This design was run with a modified .lib file in place of the original IHP SG13G2 PDK's. Gate delays, capacitances and power were changed (see the excerpt below), so these are not the results of the original IHP SG13G2. The PDK's .lef, .gds and wire RC files are unchanged.

--- src/rtl/instr_aligner_pkg.sv ---
// Shared types and codes for the instruction aligner: FSM state and fetch error encoding.
package instr_aligner_pkg;

  localparam int INSTR_W = 32;
  localparam int HALF_W  = 16;
  localparam int FERR_W  = 3;

  typedef enum logic {
    AL_EMPTY = 1'b0,
    AL_UPPER = 1'b1
  } al_state_t;

  localparam logic [FERR_W-1:0] FETCH_NONE  = 3'd0;
  localparam logic [FERR_W-1:0] FETCH_BSERR = 3'd1;
  localparam logic [FERR_W-1:0] FETCH_UCERR = 3'd2;
  localparam logic [FERR_W-1:0] FETCH_INMIS = 3'd3;

endpackage

--- src/rtl/instr_aligner.sv ---
// Turns 32-bit fetch words into one aligned RVI/RVC instruction per cycle, joining
// straddling RVI halves and flagging predictions that would split an RVI instruction.
module instr_aligner
  import instr_aligner_pkg::*;
(
  input  logic               s_clk_i,
  input  logic               s_resetn_i,
  input  logic               s_flush_i,
  input  logic               s_fetch_valid_i,
  input  logic [INSTR_W-1:0] s_fetch_data_i,
  input  logic               s_fetch_start_i,
  input  logic [FERR_W-1:0]  s_fetch_error_i,
  input  logic               s_fetch_pred_i,
  output logic               s_fetch_ready_o,
  output logic               s_valid_o,
  input  logic               s_ready_i,
  output logic [INSTR_W-1:0] s_instr_o,
  output logic [FERR_W-1:0]  s_fetch_error_o,
  output logic               s_align_error_o,
  output logic               s_prediction_o
);

  al_state_t           state, nxt_state;
  logic [HALF_W-1:0]   hold, nxt_hold;
  logic                hold_pred, nxt_hold_pred;

  logic                vld_p1;
  logic [INSTR_W-1:0]  instr_p1;
  logic [FERR_W-1:0]   ferr_p1;
  logic                align_p1;
  logic                pred_p1;

  logic                load;
  logic                avail;
  logic                consume;
  logic                capture;
  logic                advance;
  logic [INSTR_W-1:0]  e_instr;
  logic [FERR_W-1:0]   e_err;
  logic                e_align;
  logic                e_pred;
  logic [HALF_W-1:0]   lo_half, hi_half;

  assign load    = ~vld_p1 | s_ready_i;
  assign lo_half = s_fetch_data_i[15:0];
  assign hi_half = s_fetch_data_i[31:16];

  always_comb begin
    avail         = 1'b0;
    consume       = 1'b0;
    capture       = 1'b0;
    nxt_state     = state;
    nxt_hold      = hold;
    nxt_hold_pred = hold_pred;
    e_instr       = '0;
    e_err         = FETCH_NONE;
    e_align       = 1'b0;
    e_pred        = 1'b0;
    case (state)
      AL_EMPTY: begin
        if (s_fetch_valid_i) begin
          consume = 1'b1;
          if (s_fetch_error_i != FETCH_NONE) begin
            avail   = 1'b1;
            e_instr = s_fetch_data_i;
            e_err   = s_fetch_error_i;
            e_pred  = s_fetch_pred_i;
          end else if (!s_fetch_start_i) begin
            avail = 1'b1;
            if (lo_half[1:0] == 2'b11) begin
              e_instr = s_fetch_data_i;
              e_pred  = s_fetch_pred_i;
            end else begin
              e_instr       = {16'h0000, lo_half};
              nxt_hold      = hi_half;
              nxt_hold_pred = s_fetch_pred_i;
              nxt_state     = AL_UPPER;
            end
          end else if (hi_half[1:0] != 2'b11) begin
            avail   = 1'b1;
            e_instr = {16'h0000, hi_half};
            e_pred  = s_fetch_pred_i;
          end else if (!s_fetch_pred_i) begin
            // Lower half of a straddling RVI: park it, nothing to emit yet.
            capture       = 1'b1;
            nxt_hold      = hi_half;
            nxt_hold_pred = 1'b0;
            nxt_state     = AL_UPPER;
          end else begin
            avail   = 1'b1;
            e_instr = {16'h0000, hi_half};
            e_align = 1'b1;
            e_pred  = 1'b1;
          end
        end
      end
      AL_UPPER: begin
        if (hold[1:0] != 2'b11) begin
          avail     = 1'b1;
          e_instr   = {16'h0000, hold};
          e_pred    = hold_pred;
          nxt_state = AL_EMPTY;
        end else if (hold_pred) begin
          // Predictor redirected in the middle of an RVI: report, never join.
          avail     = 1'b1;
          e_instr   = {16'h0000, hold};
          e_align   = 1'b1;
          e_pred    = 1'b1;
          nxt_state = AL_EMPTY;
        end else if (s_fetch_valid_i) begin
          avail   = 1'b1;
          consume = 1'b1;
          e_instr = {lo_half, hold};
          if (s_fetch_error_i != FETCH_NONE) begin
            e_err     = s_fetch_error_i;
            nxt_state = AL_EMPTY;
          end else begin
            nxt_hold      = hi_half;
            nxt_hold_pred = s_fetch_pred_i;
          end
        end
      end
      default: nxt_state = AL_EMPTY;
    endcase
  end

  assign advance         = ((avail & load) | capture) & ~s_flush_i;
  assign s_fetch_ready_o = s_resetn_i & s_fetch_valid_i & consume & (load | capture) & ~s_flush_i;

  // Stage p0 -> p1: aligner state and output instruction register
  always_ff @(posedge s_clk_i or negedge s_resetn_i) begin
    if (!s_resetn_i) begin
      state     <= AL_EMPTY;
      hold      <= '0;
      hold_pred <= 1'b0;
    end else if (s_flush_i) begin
      state     <= AL_EMPTY;
      hold_pred <= 1'b0;
    end else if (advance) begin
      state     <= nxt_state;
      hold      <= nxt_hold;
      hold_pred <= nxt_hold_pred;
    end
  end

  always_ff @(posedge s_clk_i or negedge s_resetn_i) begin
    if (!s_resetn_i) begin
      vld_p1   <= 1'b0;
      instr_p1 <= '0;
      ferr_p1  <= FETCH_NONE;
      align_p1 <= 1'b0;
      pred_p1  <= 1'b0;
    end else if (s_flush_i) begin
      vld_p1 <= 1'b0;
    end else if (load) begin
      vld_p1 <= avail;
      if (avail) begin
        instr_p1 <= e_instr;
        ferr_p1  <= e_err;
        align_p1 <= e_align;
        pred_p1  <= e_pred;
      end
    end
  end

  assign s_valid_o       = vld_p1;
  assign s_instr_o       = instr_p1;
  assign s_fetch_error_o = ferr_p1;
  assign s_align_error_o = align_p1;
  assign s_prediction_o  = pred_p1;

endmodule

--- config.mk ---
export PLATFORM = ihp-sg13g2
export DESIGN_NAME = instr_aligner
export DESIGN_NICKNAME = d
export VERILOG_FILES = /design/src/rtl/instr_aligner_pkg.sv /design/src/rtl/instr_aligner.sv
export SDC_FILE = /design/constraint.sdc
export NUM_CORES = 1
export LEC_CHECK = 0
export ABC_AREA = 1
export BUFFER_PORTS_ARGS = -buffer_cell sg13g2_buf_2
export CORE_AREA = 20 20 141 120
export CTS_BUF_LIST = sg13g2_buf_8
export CTS_CLUSTER_DIAMETER = 150
export CTS_CLUSTER_SIZE = 7
export DETAILED_ROUTE_END_ITERATION = 16
export DIE_AREA = 0 0 161 140
export LIB_FILES = /design/modified/sg13g2_stdcell_typ_1p20V_25C.lib
export PLACE_DENSITY = 0.76
export SYNTH_ARGS = -nofsm -noshare
export SYNTH_HDL_FRONTEND = slang
export SYNTH_SLANG_ARGS = --single-unit
export TNS_END_PERCENT = 30
--- constraint.sdc ---
create_clock -name s_clk_i -period 1.8 [get_ports s_clk_i]
set_clock_uncertainty 0.2 [all_clocks]
set_input_delay 0.18 -clock s_clk_i [delete_from_list [all_inputs] [get_ports s_clk_i]]
set_output_delay 0.18 -clock s_clk_i [all_outputs]
set_load 0.01 [all_outputs]
--- ihp-sg13g2_excerpts/config.mk ---
# From ihp-sg13g2/config.mk (excerpt)
# A value set with ?= is a default, which the design's own settings replace.
export DONT_USE_CELLS += \
sg13g2_lgcp_1 \
sg13g2_sighold \
sg13g2_slgcp_1 \
sg13g2_dfrbp_2
export CORE_MARGIN ?= 17.5
export PLACE_DENSITY ?= 0.65
export MIN_ROUTING_LAYER    ?= Metal2
export MAX_ROUTING_LAYER    ?= Metal5
--- ihp-sg13g2_excerpts/tech.lef ---
# From ihp-sg13g2/lef/sg13g2_tech.lef (excerpt)
LAYER Metal1
  TYPE ROUTING ;
  DIRECTION HORIZONTAL ;
  PITCH 0.42 ;
  WIDTH 0.16 ;
END Metal1
LAYER Metal2
  TYPE ROUTING ;
  DIRECTION VERTICAL ;
  PITCH 0.48 ;
  WIDTH 0.20 ;
END Metal2
LAYER Metal3
  TYPE ROUTING ;
  DIRECTION HORIZONTAL ;
  PITCH 0.42 ;
  WIDTH 0.20 ;
END Metal3
LAYER Metal4
  TYPE ROUTING ;
  DIRECTION VERTICAL ;
  PITCH 0.48 ;
  WIDTH 0.20 ;
END Metal4
LAYER Metal5
  TYPE ROUTING ;
  DIRECTION HORIZONTAL ;
  PITCH 0.42 ;
  WIDTH 0.20 ;
END Metal5
# From ihp-sg13g2/lef/sg13g2_stdcell.lef (excerpt)
SITE CoreSite
  CLASS CORE ;
  SIZE 0.48 BY 3.78 ;
END CoreSite
--- ihp-sg13g2_excerpts/setRC.tcl ---
# From ihp-sg13g2/setRC.tcl (excerpt)
# Resistance in kohm and capacitance in pF, per um of wire. Final timing uses extracted values instead.
set_layer_rc -layer Metal2 -resistance 2.53519E-03 -capacitance 1.69121E-04
set_layer_rc -layer Metal3 -resistance 1.54329E-03 -capacitance 1.82832E-04
set_layer_rc -layer Metal4 -resistance 6.31424E-04 -capacitance 1.66454E-04
set_layer_rc -layer Metal5 -resistance 6.84051E-04 -capacitance 8.57431E-05
set_wire_rc -signal -resistance 2.07259E-03 -capacitance 1.73072E-04
set_wire_rc -clock -resistance 2.48603E-03 -capacitance 1.44812E-04
--- ihp-sg13g2_excerpts/modified/cells.lib ---
/* modified .lib (not the original values) */
/* An excerpt, not the whole library; the values are the modified ones that the flow read. Cells:
   for some kinds of gate, the type with the most instances after synthesis (run 1). Some cells of
   the worst setup path after synthesis (run 1) are included. Some of that path's arcs have their
   delay table, with only the index points near the path's slews and loads. Further tables are
   examples, with their first few index points only. Other cells, attributes and tables are omitted.
   */
/* /design/modified/sg13g2_stdcell_typ_1p20V_25C.lib (modified) */
library (sg13g2_stdcell_typ_1p20V_25C) {
  delay_model : table_lookup;
  capacitive_load_unit (1,pf);
  leakage_power_unit : "1pW";
  time_unit : "1ns";
  voltage_unit : "1V";
  nom_voltage : 1.2;
  power_lut_template (POWER_7x7ds1) {
    variable_1 : input_transition_time;
    variable_2 : total_output_net_capacitance;
  }
  lu_table_template (TIMING_DELAY_7x7ds1) {
    variable_1 : input_net_transition;
    variable_2 : total_output_net_capacitance;
  }
  power_lut_template (passive_POWER_7x1ds1) {
    variable_1 : input_transition_time;
  }
  cell (sg13g2_a21oi_1) {
    area : 9.072;
    cell_leakage_power : 41.2117;
    pin (Y) {
      direction : "output";
      function : "!((A1*A2)+B1)";
      max_capacitance : 0.3;
      timing () {
        related_pin : "A1";
        timing_sense : negative_unate;
        timing_type : combinational;
        cell_rise (TIMING_DELAY_7x7ds1) {
          index_1 ("0.0186, 0.0966, 0.174");
          index_2 ("0.001, 0.0234, 0.039");
          values ( \
            "0.0530085, 0.201934, 0.303672", \
            "0.082092, 0.238613, 0.340829", \
            "0.0980124, 0.269451, 0.372968" \
          );
        }
      }
    }
    pin (A1) {
      direction : "input";
      capacitance : 0.00217002;
    }
    pin (A2) {
      direction : "input";
      capacitance : 0.00219563;
    }
    pin (B1) {
      direction : "input";
      capacitance : 0.00207237;
    }
  }
  cell (sg13g2_buf_1) {
    area : 7.2576;
    cell_leakage_power : 47.4363;
    pin (X) {
      direction : "output";
      function : "A";
      max_capacitance : 0.3;
    }
    pin (A) {
      direction : "input";
      capacitance : 0.00196915;
    }
  }
  cell (sg13g2_buf_8) {
    area : 23.5872;
    pin (X) {
      direction : "output";
      function : "A";
      max_capacitance : 2.4;
      timing () {
        related_pin : "A";
        timing_sense : positive_unate;
        timing_type : combinational;
        cell_rise (TIMING_DELAY_7x7ds1) {
          index_1 ("0.0186, 0.0966");
          index_2 ("0.001, 0.1872");
          values ( \
            "0.0771012, 0.177621", \
            "0.129276, 0.231419" \
          );
        }
        cell_fall (TIMING_DELAY_7x7ds1) {
          index_1 ("0.0186, 0.0966");
          index_2 ("0.001, 0.1872");
          values ( \
            "0.0869963, 0.177446", \
            "0.138273, 0.230392" \
          );
        }
      }
    }
    pin (A) {
      direction : "input";
      capacitance : 0.00745223;
    }
  }
  cell (sg13g2_dfrbpq_1) {
    area : 48.9888;
    cell_leakage_power : 275.679;
    pin (Q) {
      direction : "output";
      function : "IQ";
      max_capacitance : 0.3;
      timing () {
        related_pin : "CLK";
        timing_sense : non_unate;
        timing_type : rising_edge;
        cell_rise (TIMING_DELAY_7x7ds1) {
          index_1 ("0.0186, 0.0966, 0.174");
          index_2 ("0.001, 0.0234");
          values ( \
            "0.157875, 0.223772", \
            "0.195822, 0.262299", \
            "0.221748, 0.288102" \
          );
        }
      }
    }
    pin (CLK) {
      direction : "input";
      capacitance : 0.00213265;
      internal_power () {
        rise_power (passive_POWER_7x1ds1) {
          index_1 ("0.0186, 0.0966, 0.174");
          values ( \
            "0.00905838, 0.00874161, 0.00876326" \
          );
        }
      }
    }
    pin (D) {
      direction : "input";
      capacitance : 0.00109311;
    }
    pin (RESET_B) {
      direction : "input";
      capacitance : 0.00391673;
    }
    ff (IQ,IQN) {
      clear : "RESET_B'";
      clocked_on : "CLK";
      next_state : "D";
    }
  }
  cell (sg13g2_inv_1) {
    area : 5.4432;
    cell_leakage_power : 35.9118;
    pin (Y) {
      direction : "output";
      function : "!(A)";
      max_capacitance : 0.3;
    }
    pin (A) {
      direction : "input";
      capacitance : 0.00223661;
    }
  }
  cell (sg13g2_inv_2) {
    area : 7.2576;
    pin (Y) {
      direction : "output";
      function : "!(A)";
      max_capacitance : 0.6;
      timing () {
        related_pin : "A";
        timing_sense : negative_unate;
        timing_type : combinational;
        cell_rise (TIMING_DELAY_7x7ds1) {
          index_1 ("0.0186, 0.0966");
          index_2 ("0.001, 0.0468, 0.078");
          values ( \
            "0.0218158, 0.102849, 0.15561", \
            "0.0410695, 0.154594, 0.20947" \
          );
        }
      }
    }
    pin (A) {
      direction : "input";
      capacitance : 0.00442641;
    }
  }
  cell (sg13g2_inv_4) {
    area : 10.8864;
    pin (Y) {
      direction : "output";
      function : "!(A)";
      max_capacitance : 1.2;
      timing () {
        related_pin : "A";
        timing_sense : negative_unate;
        timing_type : combinational;
        cell_fall (TIMING_DELAY_7x7ds1) {
          index_1 ("0.0186, 0.0966");
          index_2 ("0.001, 0.0936, 0.156");
          values ( \
            "0.0198428, 0.0879794, 0.13047", \
            "0.039016, 0.143566, 0.189791" \
          );
        }
      }
    }
    pin (A) {
      direction : "input";
      capacitance : 0.00875246;
    }
  }
  cell (sg13g2_nand2_1) {
    area : 7.2576;
    cell_leakage_power : 39.8103;
    pin (Y) {
      direction : "output";
      function : "!(A*B)";
      max_capacitance : 0.3;
      timing () {
        related_pin : "A";
        timing_sense : negative_unate;
        timing_type : combinational;
        cell_rise (TIMING_DELAY_7x7ds1) {
          index_1 ("0.0186, 0.0966, 0.174");
          index_2 ("0.001, 0.0234, 0.039");
          values ( \
            "0.0236267, 0.0903347, 0.1353", \
            "0.0454538, 0.134694, 0.181263", \
            "0.0563465, 0.16984, 0.221971" \
          );
        }
      }
      internal_power () {
        related_pin : "B";
        rise_power (POWER_7x7ds1) {
          index_1 ("0.0186, 0.0966");
          index_2 ("0.001, 0.0234");
          values ( \
            "0.00128516, 0.00138236", \
            "0.00118465, 0.00129268" \
          );
        }
      }
    }
    pin (A) {
      direction : "input";
      capacitance : 0.00225103;
    }
    pin (B) {
      direction : "input";
      capacitance : 0.00232293;
    }
  }
  cell (sg13g2_nand2_2) {
    area : 10.8864;
    pin (Y) {
      direction : "output";
      function : "!(A*B)";
      max_capacitance : 0.6;
      timing () {
        related_pin : "A";
        timing_sense : negative_unate;
        timing_type : combinational;
        cell_fall (TIMING_DELAY_7x7ds1) {
          index_1 ("0.0186, 0.0966");
          index_2 ("0.001, 0.0468");
          values ( \
            "0.0288694, 0.133626", \
            "0.0506108, 0.17668" \
          );
        }
      }
    }
    pin (A) {
      direction : "input";
      capacitance : 0.00436146;
    }
    pin (B) {
      direction : "input";
      capacitance : 0.00445624;
    }
  }
  cell (sg13g2_nand3_1) {
    area : 9.072;
    pin (Y) {
      direction : "output";
      function : "!(A*B*C)";
      max_capacitance : 0.3;
      timing () {
        related_pin : "A";
        timing_sense : negative_unate;
        timing_type : combinational;
        cell_fall (TIMING_DELAY_7x7ds1) {
          index_1 ("0.0186, 0.0966");
          index_2 ("0.001, 0.0234, 0.039");
          values ( \
            "0.0456868, 0.187453, 0.284238", \
            "0.0721974, 0.225764, 0.323101" \
          );
        }
      }
    }
    pin (A) {
      direction : "input";
      capacitance : 0.00224622;
    }
    pin (B) {
      direction : "input";
      capacitance : 0.0023474;
    }
    pin (C) {
      direction : "input";
      capacitance : 0.00232375;
    }
  }
  cell (sg13g2_nor2_1) {
    area : 7.2576;
    cell_leakage_power : 39.8033;
    pin (Y) {
      direction : "output";
      function : "!(A+B)";
      max_capacitance : 0.3;
      timing () {
        related_pin : "A";
        timing_sense : negative_unate;
        timing_type : combinational;
        cell_rise (TIMING_DELAY_7x7ds1) {
          index_1 ("0.0186, 0.0966, 0.174");
          index_2 ("0.001, 0.0234");
          values ( \
            "0.079701, 0.328542", \
            "0.12466, 0.387676", \
            "0.149089, 0.439272" \
          );
        }
      }
    }
    pin (A) {
      direction : "input";
      capacitance : 0.00240214;
    }
    pin (B) {
      direction : "input";
      capacitance : 0.00230606;
    }
  }
  cell (sg13g2_o21ai_1) {
    area : 9.072;
    cell_leakage_power : 62.0536;
    pin (Y) {
      direction : "output";
      function : "!((A1+A2)*B1)";
      max_capacitance : 0.3;
      timing () {
        related_pin : "A1";
        timing_sense : negative_unate;
        timing_type : combinational;
        cell_rise (TIMING_DELAY_7x7ds1) {
          index_1 ("0.0186, 0.0966, 0.174");
          index_2 ("0.001, 0.0234, 0.039");
          values ( \
            "0.129004, 0.4316, 0.638799", \
            "0.184022, 0.494142, 0.701887", \
            "0.219796, 0.547666, 0.756172" \
          );
        }
      }
      internal_power () {
        related_pin : "B1";
        rise_power (POWER_7x7ds1) {
          index_1 ("0.0186, 0.0966");
          index_2 ("0.001, 0.0234, 0.039");
          values ( \
            "0.00119104, 0.00155222, 0.00154686", \
            "0.00108318, 0.00138622, 0.00141363" \
          );
        }
      }
    }
    pin (A1) {
      direction : "input";
      capacitance : 0.00337155;
    }
    pin (A2) {
      direction : "input";
      capacitance : 0.0033406;
    }
    pin (B1) {
      direction : "input";
      capacitance : 0.00320963;
    }
  }
}
Results with the modified .lib:
== Word level (Yosys, flattened, before mapping) ==
Index checks and enable logic that the tools add are counted.

* Add/sub/neg operators: 0
* Multipliers: 0
* Divide/modulo/power cells: 0
* $lt $le $gt $ge: 0
* Eq/ne operators: 18
* Shifts and indexed selects: 0
* Mux-type cells: 84
* Bitwise operators: 12
* Reductions and logical operators: 6

{| class="wikitable"
|+ Operator list
! cell !! count
|-
| $mux W32 || 7
|-
| $mux W16 || 12
|-
| $pmux W32 S2 || 1
|-
| $mux W1 || 52
|-
| $pmux W16 S2 || 1
|-
| $ne A3 B3 Y1 const B || 6
|-
| $ne A2 B2 Y1 const B || 8
|-
| $mux W3 || 4
|-
| $ne A4 B4 Y1 const B || 3
|-
| $pmux W1 S2 || 6
|-
| $reduce_and A11 Y1 || 1
|-
| $reduce_and A7 Y1 || 1
|-
| $and A1 B1 Y1 || 6
|-
| $pmux W3 S2 || 1
|-
| $reduce_bool A2 Y1 || 2
|-
| $not A1 Y1 || 3
|-
| $or A1 B1 Y1 || 3
|-
| $reduce_and A3 Y1 || 1
|-
| $reduce_bool A3 Y1 || 1
|-
| $eq A2 B2 Y1 const B || 1
|}

* Flip-flop bits (word level): 56
* Bits in latches: 0
* RAM bits: 0
* Bits in read-only memories: 0
* Memories kept: 0

== Longest topological paths before layout ==
Gate-level depths: netlist (run 1).

* Depth in word-level cells: 11
* Depth in mapped cells: 14
* Mapped depth without buffers: 12

== Worst setup path after synthesis (run 1) ==
OpenSTA, ideal clock, no wires.

* Path kind: in2reg
* From: in s_fetch_error_i[2]
* To: reg hold[11]
* Data arrival time: 1188 ps
* Setup slack: 293 ps
* Stages on the path: 14
* Path buffers: 2
* Path through: inv_2 nand4_1 inv_4 nand2_2 nand2_1 nand2_2 nand2_2 buf_8 nand3_1 nand2_2 inv_4 buf_8 nand2_2 nand2_2

* Cells in the longest elaborated chain, start to end: 8
* Elaborated cells between the ends (all ways): 13
* Classes of those cells: eq/ne (2); mux (6); bitwise (3); reduce/logical (2)

{| class="wikitable"
|+ RTL lines
! item !! line !! source
|-
| from (decl) || instr_aligner.sv:12 || <nowiki>input logic [FERR_W-1:0] s_fetch_error_i,</nowiki>
|-
| $reduce_bool A3 Y1 * || instr_aligner.sv:63, instr_aligner.sv:114 ||
|-
| $mux W1 || instr_aligner.sv:63 || <nowiki>if (s_fetch_error_i != FETCH_NONE) begin</nowiki>
|-
| $mux W1 || instr_aligner.sv:61 || <nowiki>if (s_fetch_valid_i) begin</nowiki>
|-
| $pmux W1 S2 || instr_aligner.sv:59 || <nowiki>case (state)</nowiki>
|-
| $and A1 B1 Y1 || instr_aligner.sv:127 || <nowiki>assign advance = ((avail & load) | capture) & ~s_flush_i;</nowiki>
|-
| $or A1 B1 Y1 || instr_aligner.sv:127 ||
|-
| $and A1 B1 Y1 || instr_aligner.sv:127 ||
|-
| $reduce_and A11 Y1 (no line) * || - ||
|-
| to (signal assigned) || instr_aligner.sv:141 || <nowiki>hold <= nxt_hold;</nowiki>
|-
| to (decl) || instr_aligner.sv:24 || <nowiki>logic [HALF_W-1:0] hold, nxt_hold;</nowiki>
|}

Every way passes the cells marked *; elsewhere a longest branch is shown, timed or not.
A chain may end at the register's enable or synchronous reset.

== Worst setup path in the final report (run 1) ==
* From: reg hold_pred
* To: out s_fetch_ready_o

* Cells in the longest elaborated chain, start to end: 6

{| class="wikitable"
|+ RTL lines
! item !! line !! source
|-
| from (decl) || instr_aligner.sv:25 || <nowiki>logic hold_pred, nxt_hold_pred;</nowiki>
|-
| from (signal assigned) || instr_aligner.sv:142 || <nowiki>hold_pred <= nxt_hold_pred;</nowiki>
|-
| $mux W1 || instr_aligner.sv:103 || <nowiki>end else if (hold_pred) begin</nowiki>
|-
| $mux W1 || instr_aligner.sv:98 || <nowiki>if (hold[1:0] != 2'b11) begin</nowiki>
|-
| $pmux W1 S2 || instr_aligner.sv:59 ||
|-
| $and A1 B1 Y1 (3 in series) || instr_aligner.sv:128 || <nowiki>assign s_fetch_ready_o = s_resetn_i & s_fetch_valid_i & consume & (load | capture) & ~s_flush_i;</nowiki>
|-
| to (decl) || instr_aligner.sv:14 || <nowiki>output logic s_fetch_ready_o,</nowiki>
|}

No other way between the ends.

== Cells and area after synthesis (run 1), for the excerpt's cell types ==
{| class="wikitable"
|+ Instances and area
! cell type !! count !! total area (um^2)
|-
| nand2_1 || 136 || 987.0
|-
| dfrbpq_1 || 56 || 2743.4
|-
| inv_1 || 54 || 293.9
|-
| nand3_1 || 49 || 444.5
|-
| o21ai_1 || 36 || 326.6
|-
| a21oi_1 || 28 || 254.0
|-
| nand2_2 || 24 || 261.3
|-
| nor2_1 || 22 || 159.7
|-
| buf_1 || 12 || 87.1
|-
| inv_2 || 5 || 36.3
|-
| buf_8 || 3 || 70.8
|-
| inv_4 || 2 || 21.8
|-
| other types (4) || 12 || 119.6
|-
| all cells || 439 || 5806.0
|}

== Cell delays on the worst setup path before layout (run 1) ==
OpenSTA, ideal clock, no wires.

* Path kind: in2reg
* Input arrival: 0.1800 ns

{| class="wikitable"
|+ Arcs
! cell type !! pins !! edges !! input slew (ns) !! output load (pF) !! cell delay (ns)
|-
| inv_2 || A -> Y || fall -> rise || 0.0000 || 0.0049 || 0.0234
|-
| nand4_1 || C -> Y || rise -> fall || 0.0172 || 0.0139 || 0.1887
|-
| inv_4 || A -> Y || fall -> rise || 0.1934 || 0.0300 || 0.0964
|-
| nand2_2 || A -> Y || rise -> fall || 0.0801 || 0.0022 || 0.0492
|-
| nand2_1 || A -> Y || fall -> rise || 0.0343 || 0.0044 || 0.0389
|-
| nand2_2 || A -> Y || rise -> fall || 0.0386 || 0.0043 || 0.0424
|-
| nand2_2 || A -> Y || fall -> rise || 0.0306 || 0.0076 || 0.0347
|-
| buf_8 || A -> X || rise -> rise || 0.0374 || 0.0235 || 0.1019
|-
| nand3_1 || A -> Y || rise -> fall || 0.0360 || 0.0060 || 0.0838
|-
| nand2_2 || B -> Y || fall -> rise || 0.0797 || 0.0325 || 0.1029
|-
| inv_4 || A -> Y || rise -> fall || 0.0903 || 0.0206 || 0.0590
|-
| buf_8 || A -> X || fall -> fall || 0.0412 || 0.0429 || 0.1223
|-
| nand2_2 || A -> Y || fall -> rise || 0.0444 || 0.0044 || 0.0334
|-
| nand2_2 || A -> Y || rise -> fall || 0.0253 || 0.0011 || 0.0310
|}

* Data arrival time: 1.1880 ns
* Data required time: 1.4809 ns
* Setup slack: 0.2929 ns

Results with the modified .lib:
==> results.yml, run 1 <==
clocking:
  clock_latency_ns: 0.24
  path_clk_slew_ns: 0.04
  root_buffer: "buf_8"
  cts_max_level: 3
  cts_buffers: 9
  cts_buffer_depth: 2
  tritoncts: "built"
  clock_sinks: 56
global_routing:
  grt_pass1_wl_mm: 21.02
  grt_antenna_before_repair: 0
  grt_pass1_vias: 3321
  grt_usage_pct: 8.127
  grt_max_degree: 9
  grt_remaining_overflow: 0
cells_and_area:
  drive_above_1_share_pct: 22.70
  nFillCells: 637
  fin_nets: 621
  mostFrequentLayoutCells: "136 x nand2_1, 89 x buf_2, 56 x dfrbpq_1"
  mostFrequentLayoutCell: "nand2_1"
  area.growth.synth_to_final_pct: 24.34
  final_cell_area_sq_um: 7220
  antennaDiodeCount: 0
  fin_util_pct: 63.41
die:
  die_area_sq_um: 22540
  ioPinCount: 81
  core-area_sq_um: 11390
  die_x_um: 161
  placement_rows: 25
  die_height_um: 140
  initial_core_util_pct: 51.00
  n_tap_cell: 0
drt:
  finalWirelength_mm: 13.38
  viasPerCell: 5.607
  metal4_length_um: 470
  drt_iter0_drc: 165
  via_count: 3235
  top_layer_used: "Metal5"
  drc_errors: 0
  metal2_length_mm: 6.713
  wl_per_cell_um: 23.19
  firstDrtPassIters: 4
  drtAntennaViolNets: 0
  wl_metal3_mm: 6.178
pwr:
  irDropWorstVdd_mv: 7.274
  total_power_mw: 2.513
  p_leak_nw: 188.8
  pwr_density_cell_nw_per_um2: 348.1
synth:
  syn-cell-area_sq_um: 5806
  yosysUniqueCellTypes: 16
  avgSynthCellArea_sq_um: 13.23
  ys.warnings.count: 1
  syn_inst: 439
  ys_seq_area_share_pct: 47.25
  synth-seq-cells: 56
  syn_nets: 481
placement:
  place_area_sq_um: 6726
  port_buffers: 80
  dpl.hpwl_mm: 10.91
  gp_congestion: 0.5018
setup_path:
  start_kind: "flop"
  cp-endpoint: "s_fetch_ready_o"
  startpoint: "hold_pred$_DFFE_PN0P_"
  r2r-end: "s_instr_o[25]$_DFFE_PN0P_"
  critical_path_class: "reg -> out"
  path_max_fanout: 4
  crit_required_ns: 1.42
  ff2ff_setup_slack_ns: 0.14
  crit_path_end_kind: "primary output"
  crit-reg2reg-launch: "state$_DFFE_PN0P_"
  worstRegToRegCells: 11
  cp.arrival_ns: 1.30
timing:
  min_period_ns: 1.681
  setup_viol: 0
  tightest_slew_ns: 0.2862
  fin_setup_tns_ns: 0
  relSlewSlack_pct: 88.59
  max_freq_mhz: 595.0
  slew_violations: 0
  min_period_over_period_pct: 93.37
  drv_fanout: 0
  finalHoldViolations: 0
  grt_setup_unrepaired: "true"
hold_path:
  worst_hold_path_type: "in -> reg"
run:
  drv_cap: 0
run_status:
  outcome: "completed"
==> flip-flops by register name, summed over array words and instances (netlist names) <==
signal	cells
s_fetch_error_o	3
hold	16
hold_pred	1
s_valid_o	1
s_instr_o	32
s_align_error_o	1
state	1
s_prediction_o	1
==> cell families (layout without fill, tap and decap cells) <==
family	count (synthesis)	in the layout	synth area share, %
flops	56	56	47.25
simple gates	236	236	32.78
compound gates	67	67	10.56
buf+inv	80	218	9.406
==> synth_stat cells, drive strengths merged <==
cell / count / area, sq um
inv: 61 / 352.0
nor2: 22 / 159.7
nand2b: 2 / 18.14
a21oi: 28 / 254.0
buf: 19 / 194.1
nand3: 49 / 444.5
o21ai: 36 / 326.6
nand2: 160 / 1248
a22oi: 3 / 32.55
dfrbpq: 56 / 2743
nand4: 3 / 32.66
==> how the worst min path moves through the flow <==
stage                                         from                        endpoint  slack (ns)  depth (start not counted)
after floorplan               hold[10]$_DFFE_PN0P_            hold[10]$_DFFE_PN0P_        0.07                          2
final                           s_fetch_error_i[1]  s_fetch_error_o[1]$_DFFE_PN0P_        0.01                          3
after global placement    s_instr_o[5]$_DFFE_PN0P_        s_instr_o[5]$_DFFE_PN0P_        0.08                          2
after detailed placement       hold[6]$_DFFE_PN0P_             hold[6]$_DFFE_PN0P_        0.08                          2
after CTS                       s_fetch_error_i[1]  s_fetch_error_o[1]$_DFFE_PN0P_       0.002                          3
after global routing                    s_resetn_i            hold[11]$_DFFE_PN0P_        0.01                          1
==> power breakdown <==
part           internal [mW]  switching, mW  total, mW
Sequential              1.57         0.0607       1.63
Combinational          0.149          0.223      0.373
Clock                  0.263          0.251      0.514
Total                   1.98          0.535       2.51
==> through the flow <==
stage / setup slack (ns) / std cells / hold WS, ns
2_1_floorplan: 0.2929 / 439 / 0.06749
3_3_place_gp: 0.08184 / 552 / 0.07837
3_5_place_dp: 0.04997 / 552 / 0.08173
4_1_cts: 0.09082 / 577 / 0.001586
5_1_grt: -0.03170 / 577 / 0.01289
6_report: 0.1193 / 577 / 0.01481
==> layout make-up <==
cell class / instances / area, sq um / area share (%)
Clock buffer: 9 / 212.3 / 2.940
Inverter: 61 / 355.6 / 4.926
Multi-Input combinational cell: 303 / 2520 / 34.91
Sequential cell: 56 / 2743 / 38.00
Timing Repair Buffer: 148 / 1388 / 19.23
==> layer usage <==
layer   vias up  track usage [%]
Metal1     1703                -
Metal2     1447            19.83
Metal3       82            13.44
Metal4        3                0
Metal5        -                0
==> timing repair <==
item / CTS / global route
hold endpoints to repair: 16 / 0
resized for setup: 0 / 7
endpoints found under the setup margin: 0 / 37
setup buffers: 0 / 0
hold buffers: 16 / 0
==> worst max-delay path, stage by stage, from the launching register on <==
cell and delay, ns:
dfrbpq_1 0.20, inv_1 0.08, nand2_1 0.06, inv_1 0.06, nand2_1 0.05, inv_1 0.05
nand2_1 0.12, nand2_1 0.13, nand3_1 0.09, a21oi_1 0.08, buf_2 0.14
No activity file was read; power rests on OpenSTA's default activity.
==> run 2: changes to the inputs <==
Settings changed: CTS_CLUSTER_DIAMETER 150 to 30, GPL_TIMING_DRIVEN set to 0, SETUP_SLACK_MARGIN set to 0.2.
Results with the modified .lib:
==> results.yml, run 2 (same netlist as run 1, synthesis figures left out) <==
die:
  ioPinCount: 81
  core-area_sq_um: 11390
  die_x_um: 161
  initial_core_util_pct: 51.00
  die_height_um: 140
  die_area_sq_um: 22540
  placement_rows: 25
  n_tap_cell: 0
drt:
  metal2_length_mm: 8.102
  metal4_length_mm: 1.709
  drt_iter0_drc: 335
  finalWirelength_mm: 17.23
  drtAntennaViolNets: 0
  firstDrtPassIters: 4
  viasPerCell: 6.242
  wl_per_cell_um: 28.02
  drc_errors: 0
  wl_metal3_mm: 7.386
  via_count: 3839
timing:
  min_period_over_period_pct: 103.0
  final.setup.worst_slack_ns: -0.05334
  grt_setup_unrepaired: "true"
  holdWs_ns: 0.01936
  fin_setup_tns_ns: -0.1469
  setup_viol: 10
  max_freq_mhz: 539.6
  finalHoldViolations: 0
  drv_fanout: 0
  min_period_ns: 1.853
  relSlewSlack_pct: 89.36
  tightest_slew_ns: 0.2668
  slew_violations: 0
cells_and_area:
  nFillCells: 464
  mostFrequentLayoutCell: "nand2_1"
  largest_reg_flops: 32
  fin_nets: 659
  mostFrequentLayoutCells: "120 x nand2_1, 88 x buf_2, 54 x dfrbpq_1"
  area.growth.synth_to_final_pct: 44.00
  drive_above_1_share_pct: 31.38
  antennaDiodeCount: 0
  final_cell_area_sq_um: 8361
run:
  drv_cap: 0
clocking:
  clock_sinks: 56
  path_clk_slew_ns: 0.05
  root_buffer: "buf_8"
  cts_buffer_depth: 2
  cts_max_level: 3
  cts_buffers: 9
  clock_latency_ns: 0.25
  tritoncts: "built"
setup_path:
  start_kind: "flop"
  critPathTopFamily: "buffers and inverters"
  r2r-end: "hold[6]$_DFFE_PN0P_"
  path_max_fanout: 4
  crit-reg2reg-launch: "hold[0]$_DFFE_PN0P_"
  critPathMaxStageDelay_ns: 0.20
  crit_required_ns: 1.74
  startpoint: "hold[0]$_DFFE_PN0P_"
  critical_path_class: "reg -> reg"
  ff2ff_setup_slack_ns: -0.05
  cpMaxStageDelayCell: "dfrbpq_1"
  worstRegToRegCells: 16
  crit_path_end_kind: "flop"
  path_cells: "nand2_1 -> inv_1 -> nand3_1 -> nand2_1 -> nand2_2 -> nand2_2 -> buf_8 -> buf_16 -> nand3_1 -> nand2_2 -> buf_2 -> buf_2 -> buf_2 -> buf_2 -> nand2_2 -> nand2_1"
  critPathBufInv: 7
  cp.arrival_ns: 1.79
global_routing:
  grt_max_degree: 9
  grt_antenna_before_repair: 0
  grt_pass1_wl_mm: 23.36
  grt_pass1_vias: 3513
  grt_usage_pct: 9.120
  grt_remaining_overflow: 0
placement:
  gp_congestion: 0.5037
  dpl.hpwl_mm: 11.34
  place_area_sq_um: 6779
  dpl_worst_slack_ns: -1.105
  port_buffers: 80
hold_path:
  whs_endpoint: "s_valid_o$_DFFE_PN0P_"
  hp-start: "s_flush_i"
  worst_hold_path_type: "in -> reg"
  hold_depth: 2
pwr:
  p_leak_nw: 164.1
  pwr_density_cell_nw_per_um2: 314.0
  total_power_mw: 2.625
  irDropWorstVdd_mv: 4.101
run_status:
  outcome: "finished, violations left"
  failed_checks: "negative setup slack"
==> run 2: changes by cell type in the layout (fill, tap and decap cells not counted), sizes merged <==
cell         before  now
buf             141  176
dlygate4sd3      16   19
==> run 2: worst max path at each step <==
stage                                 endpoint  cells after the start
after global routing       hold[6]$_DFFE_PN0P_                     16
final                      hold[6]$_DFFE_PN0P_                     16
after global placement     hold[0]$_DFFE_PN0P_                     14
after CTS                  hold[4]$_DFFE_PN0P_                     19
after floorplan           hold[11]$_DFFE_PN0P_                     14
after detailed placement   hold[4]$_DFFE_PN0P_                     18
==> run 2: power breakdown <==
group	total (mW)	switching, mW	internal [mW]
logic	0.465	0.266	0.199
registers	1.62	0.0571	1.57
clock network	0.538	0.275	0.264
==> run 2: area by class of cell <==
class	count	area, sq um	area share [%]
Buffer	19	344.7	4.123
Clock buffer	9	212.3	2.539
Inverter	61	388.3	4.644
Multi-Input combinational cell	303	2602	31.12
Sequential cell	56	2747	32.86
Timing Repair Buffer	167	2067	24.72
==> run 2: per-layer routing <==
layer   track usage, %  vias up  share of wire (%)
Metal4          0.3044        4                9.9
Metal2           22.69     1801                 47
Metal5               0        -               0.20
Metal3           14.52      251                 43
Metal1               -     1783                  -
==> run 2: repair_timing <==
item | CTS | global route
setup buffers | 27 | 7
resized for setup | 58 | 70
hold buffers | 18 | 1
pin swaps | 3 | 7
setup endpoints to repair | 57 | 52
endpoints found under the hold margin | 19 | 1
==> run 2: through the flow <==
stage	cells	util [%]
floorplan	439	-
global placement	519	57.37
detailed placement	553	59.54
CTS	607	69.21
global route	615	73.43
finish	615	73.43
==> run 3: changes to the inputs <==
Settings changed: CORE_AREA 20 20 141 120 to 18 18 139 118, DIE_AREA 0 0 161 140 to 0 0 157 136, SLEW_MARGIN set to 20.
Results with the modified .lib:
==> results.yml, run 3 (same netlist as run 1, synthesis figures left out) <==
run_status:
  outcome: "finished, violations left"
  failed_checks: "negative setup slack"
die:
  core-area_sq_um: 11840
  die_x_um: 157
  initial_core_util_pct: 49.03
  n_tap_cell: 0
  die_area_sq_um: 21350
  placement_rows: 26
  ioPinCount: 81
  die_height_um: 136
timing:
  tightest_slew_ns: 0.3031
  finalHoldViolations: 0
  grt_setup_unrepaired: "true"
  min_period_ns: 2.021
  setup_viol: 4
  relSlewSlack_pct: 87.91
  slew_violations: 0
  min_period_over_period_pct: 112.3
  drv_fanout: 0
  final.setup.worst_slack_ns: -0.2210
  max_freq_mhz: 494.8
setup_path:
  cpMaxStageDelayCell: "a21oi_1"
  crit_required_ns: 1.73
  start_kind: "input port"
  path_cells: "buf_16 -> inv_8 -> nand4_1 -> buf_1 -> buf_1 -> buf_1 -> buf_1 -> buf_1 -> buf_2 -> buf_1 -> buf_1 -> buf_1 -> buf_1 -> buf_2 -> o21ai_1 -> a21oi_1 -> a21oi_1"
  critPathBufInv: 13
  cp.arrival_ns: 1.95
  cp_common_cell: "buf_1"
  startpoint: "s_fetch_error_i[0]"
  crit_path_end_kind: "flop"
  critical_path_class: "in -> reg"
  path_max_fanout: 2
  critPathTopFamily: "buffers and inverters"
  crit-reg2reg-launch: "state$_DFFE_PN0P_"
  critPathMaxStageDelay_ns: 0.15
clocking:
  clock_latency_ns: 0.25
  cts_max_level: 3
  cts_buffers: 9
  cts_buffer_depth: 2
  clock_sinks: 56
  path_clk_slew_ns: 0.04
  root_buffer: "buf_8"
  tritoncts: "built"
cells_and_area:
  regArea_sq_um: 2747
  mostFrequentLayoutCells: "119 x nand2_1, 89 x buf_2, 56 x buf_1"
  area.growth.synth_to_final_pct: 44.69
  mostFrequentLayoutCell: "nand2_1"
  drive_above_1_share_pct: 31.89
  largest_reg_flops: 32
  fin_nets: 668
  nFillCells: 525
  multiInputGateArea_sq_um: 2624
  antennaDiodeCount: 0
  fin_util_pct: 70.95
global_routing:
  grt_usage_pct: 10.34
  grt_pass1_wl_mm: 24.45
  grt_remaining_overflow: 0
  grt_antenna_before_repair: 0
  grt_pass1_vias: 3643
  grt_max_degree: 9
drt:
  viasPerCell: 6.183
  drt_iter0_drc: 397
  firstDrtPassIters: 5
  wl_per_cell_um: 27.65
  drtAntennaViolNets: 0
  finalWirelength_mm: 17.25
  drc_errors: 0
  via_count: 3858
pwr:
  pwr_density_cell_nw_per_um2: 310.6
  p_leak_nw: 178.5
  total_power_mw: 2.609
  irDropWorstVdd_mv: 5.249
placement:
  port_buffers: 80
  dpl.hpwl_mm: 11.52
  gp_congestion: 0.4977
run:
  drv_cap: 0
hold_path:
  worst_hold_path_type: "in -> reg"
  hp-start: "s_flush_i"
-- run 3: cell count changes in the layout (fill, tap and decap cells not counted), moves of 5 or more --
cell,change
buf_8,-5
nor2_1,-5
nor2_2,+5
inv_2,+6
buf_1,+16
inv_1,-7
-- run 3: worst paths after layout --
path                                             endpoint  slack, ns  depth (start not counted)
min in group asynchronous             hold[8]$_DFFE_PN0P_       0.20                          2
worst min register to register   s_instr_o[7]$_DFFE_PN0P_       0.09                          2
worst max register to register        hold[2]$_DFFE_PN0P_       0.03                         17
worst min-delay path                s_valid_o$_DFFE_PN0P_      0.009                          2
max in group asynchronous       s_instr_o[17]$_DFFE_PN0P_       0.80                          3
worst max-delay path             s_instr_o[0]$_DFFE_PN0P_      -0.22                         17
-- run 3: layout make-up --
| cell class | instances | share of cell area, % |
|---|---|---|
| Buffer | 19 | 3.607 |
| Clock buffer | 9 | 2.527 |
| Inverter | 61 | 4.903 |
| Multi-Input combinational cell | 303 | 31.23 |
| Sequential cell | 56 | 32.70 |
| Timing Repair Buffer | 176 | 25.03 |
-- run 3: timing repair --
item                                    4_1_cts  5_1_grt
endpoints found under the hold margin        19        0
endpoints found under the setup margin       57       52
hold buffers                                 19        0
pin swaps                                     5       12
gates resized for setup                      59       69
setup buffers                                39        5
-- run 3: routing by layer --
layer | vias up | wire length, um | global-route usage [%]
Metal1 | 1801 | - | -
Metal2 | 1747 | 8076 | 26.35
Metal3 | 304 | 7127 | 15.69
Metal4 | 6 | 1967 | 0.7246
Metal5 | - | 82 | 0
-- run 3: worst reg2reg max path, delay by kind of cell (launching register included) --
kind                   cells  stage delay, ns
AND/OR/NAND/NOR            8            0.43
flip-flops                 1            0.19
buffers and inverters      9            0.85
-- run 3: stage by stage --
stage               hold slack [ns]  TNS (ns)  cells  cell area [sq um]  setup WS (ns)
global placement            0.07787   -0.4591    519               6532       -0.04764
detailed placement          0.08406    -39.49    552               6771         -1.149
finish                     0.008727   -0.3967    624               8401        -0.2210
floorplan                   0.06749         0    439               5806         0.2929
global route                0.03719    -1.954    624               8401        -0.2906
CTS                        0.004067         0    619               8034        0.06319
-- run 3: power breakdown --
group / switching (mW) / internal [mW]
sequential: 0.0596 / 1.57
combinational: 0.266 / 0.195
clock: 0.259 / 0.263
total: 0.585 / 2.02
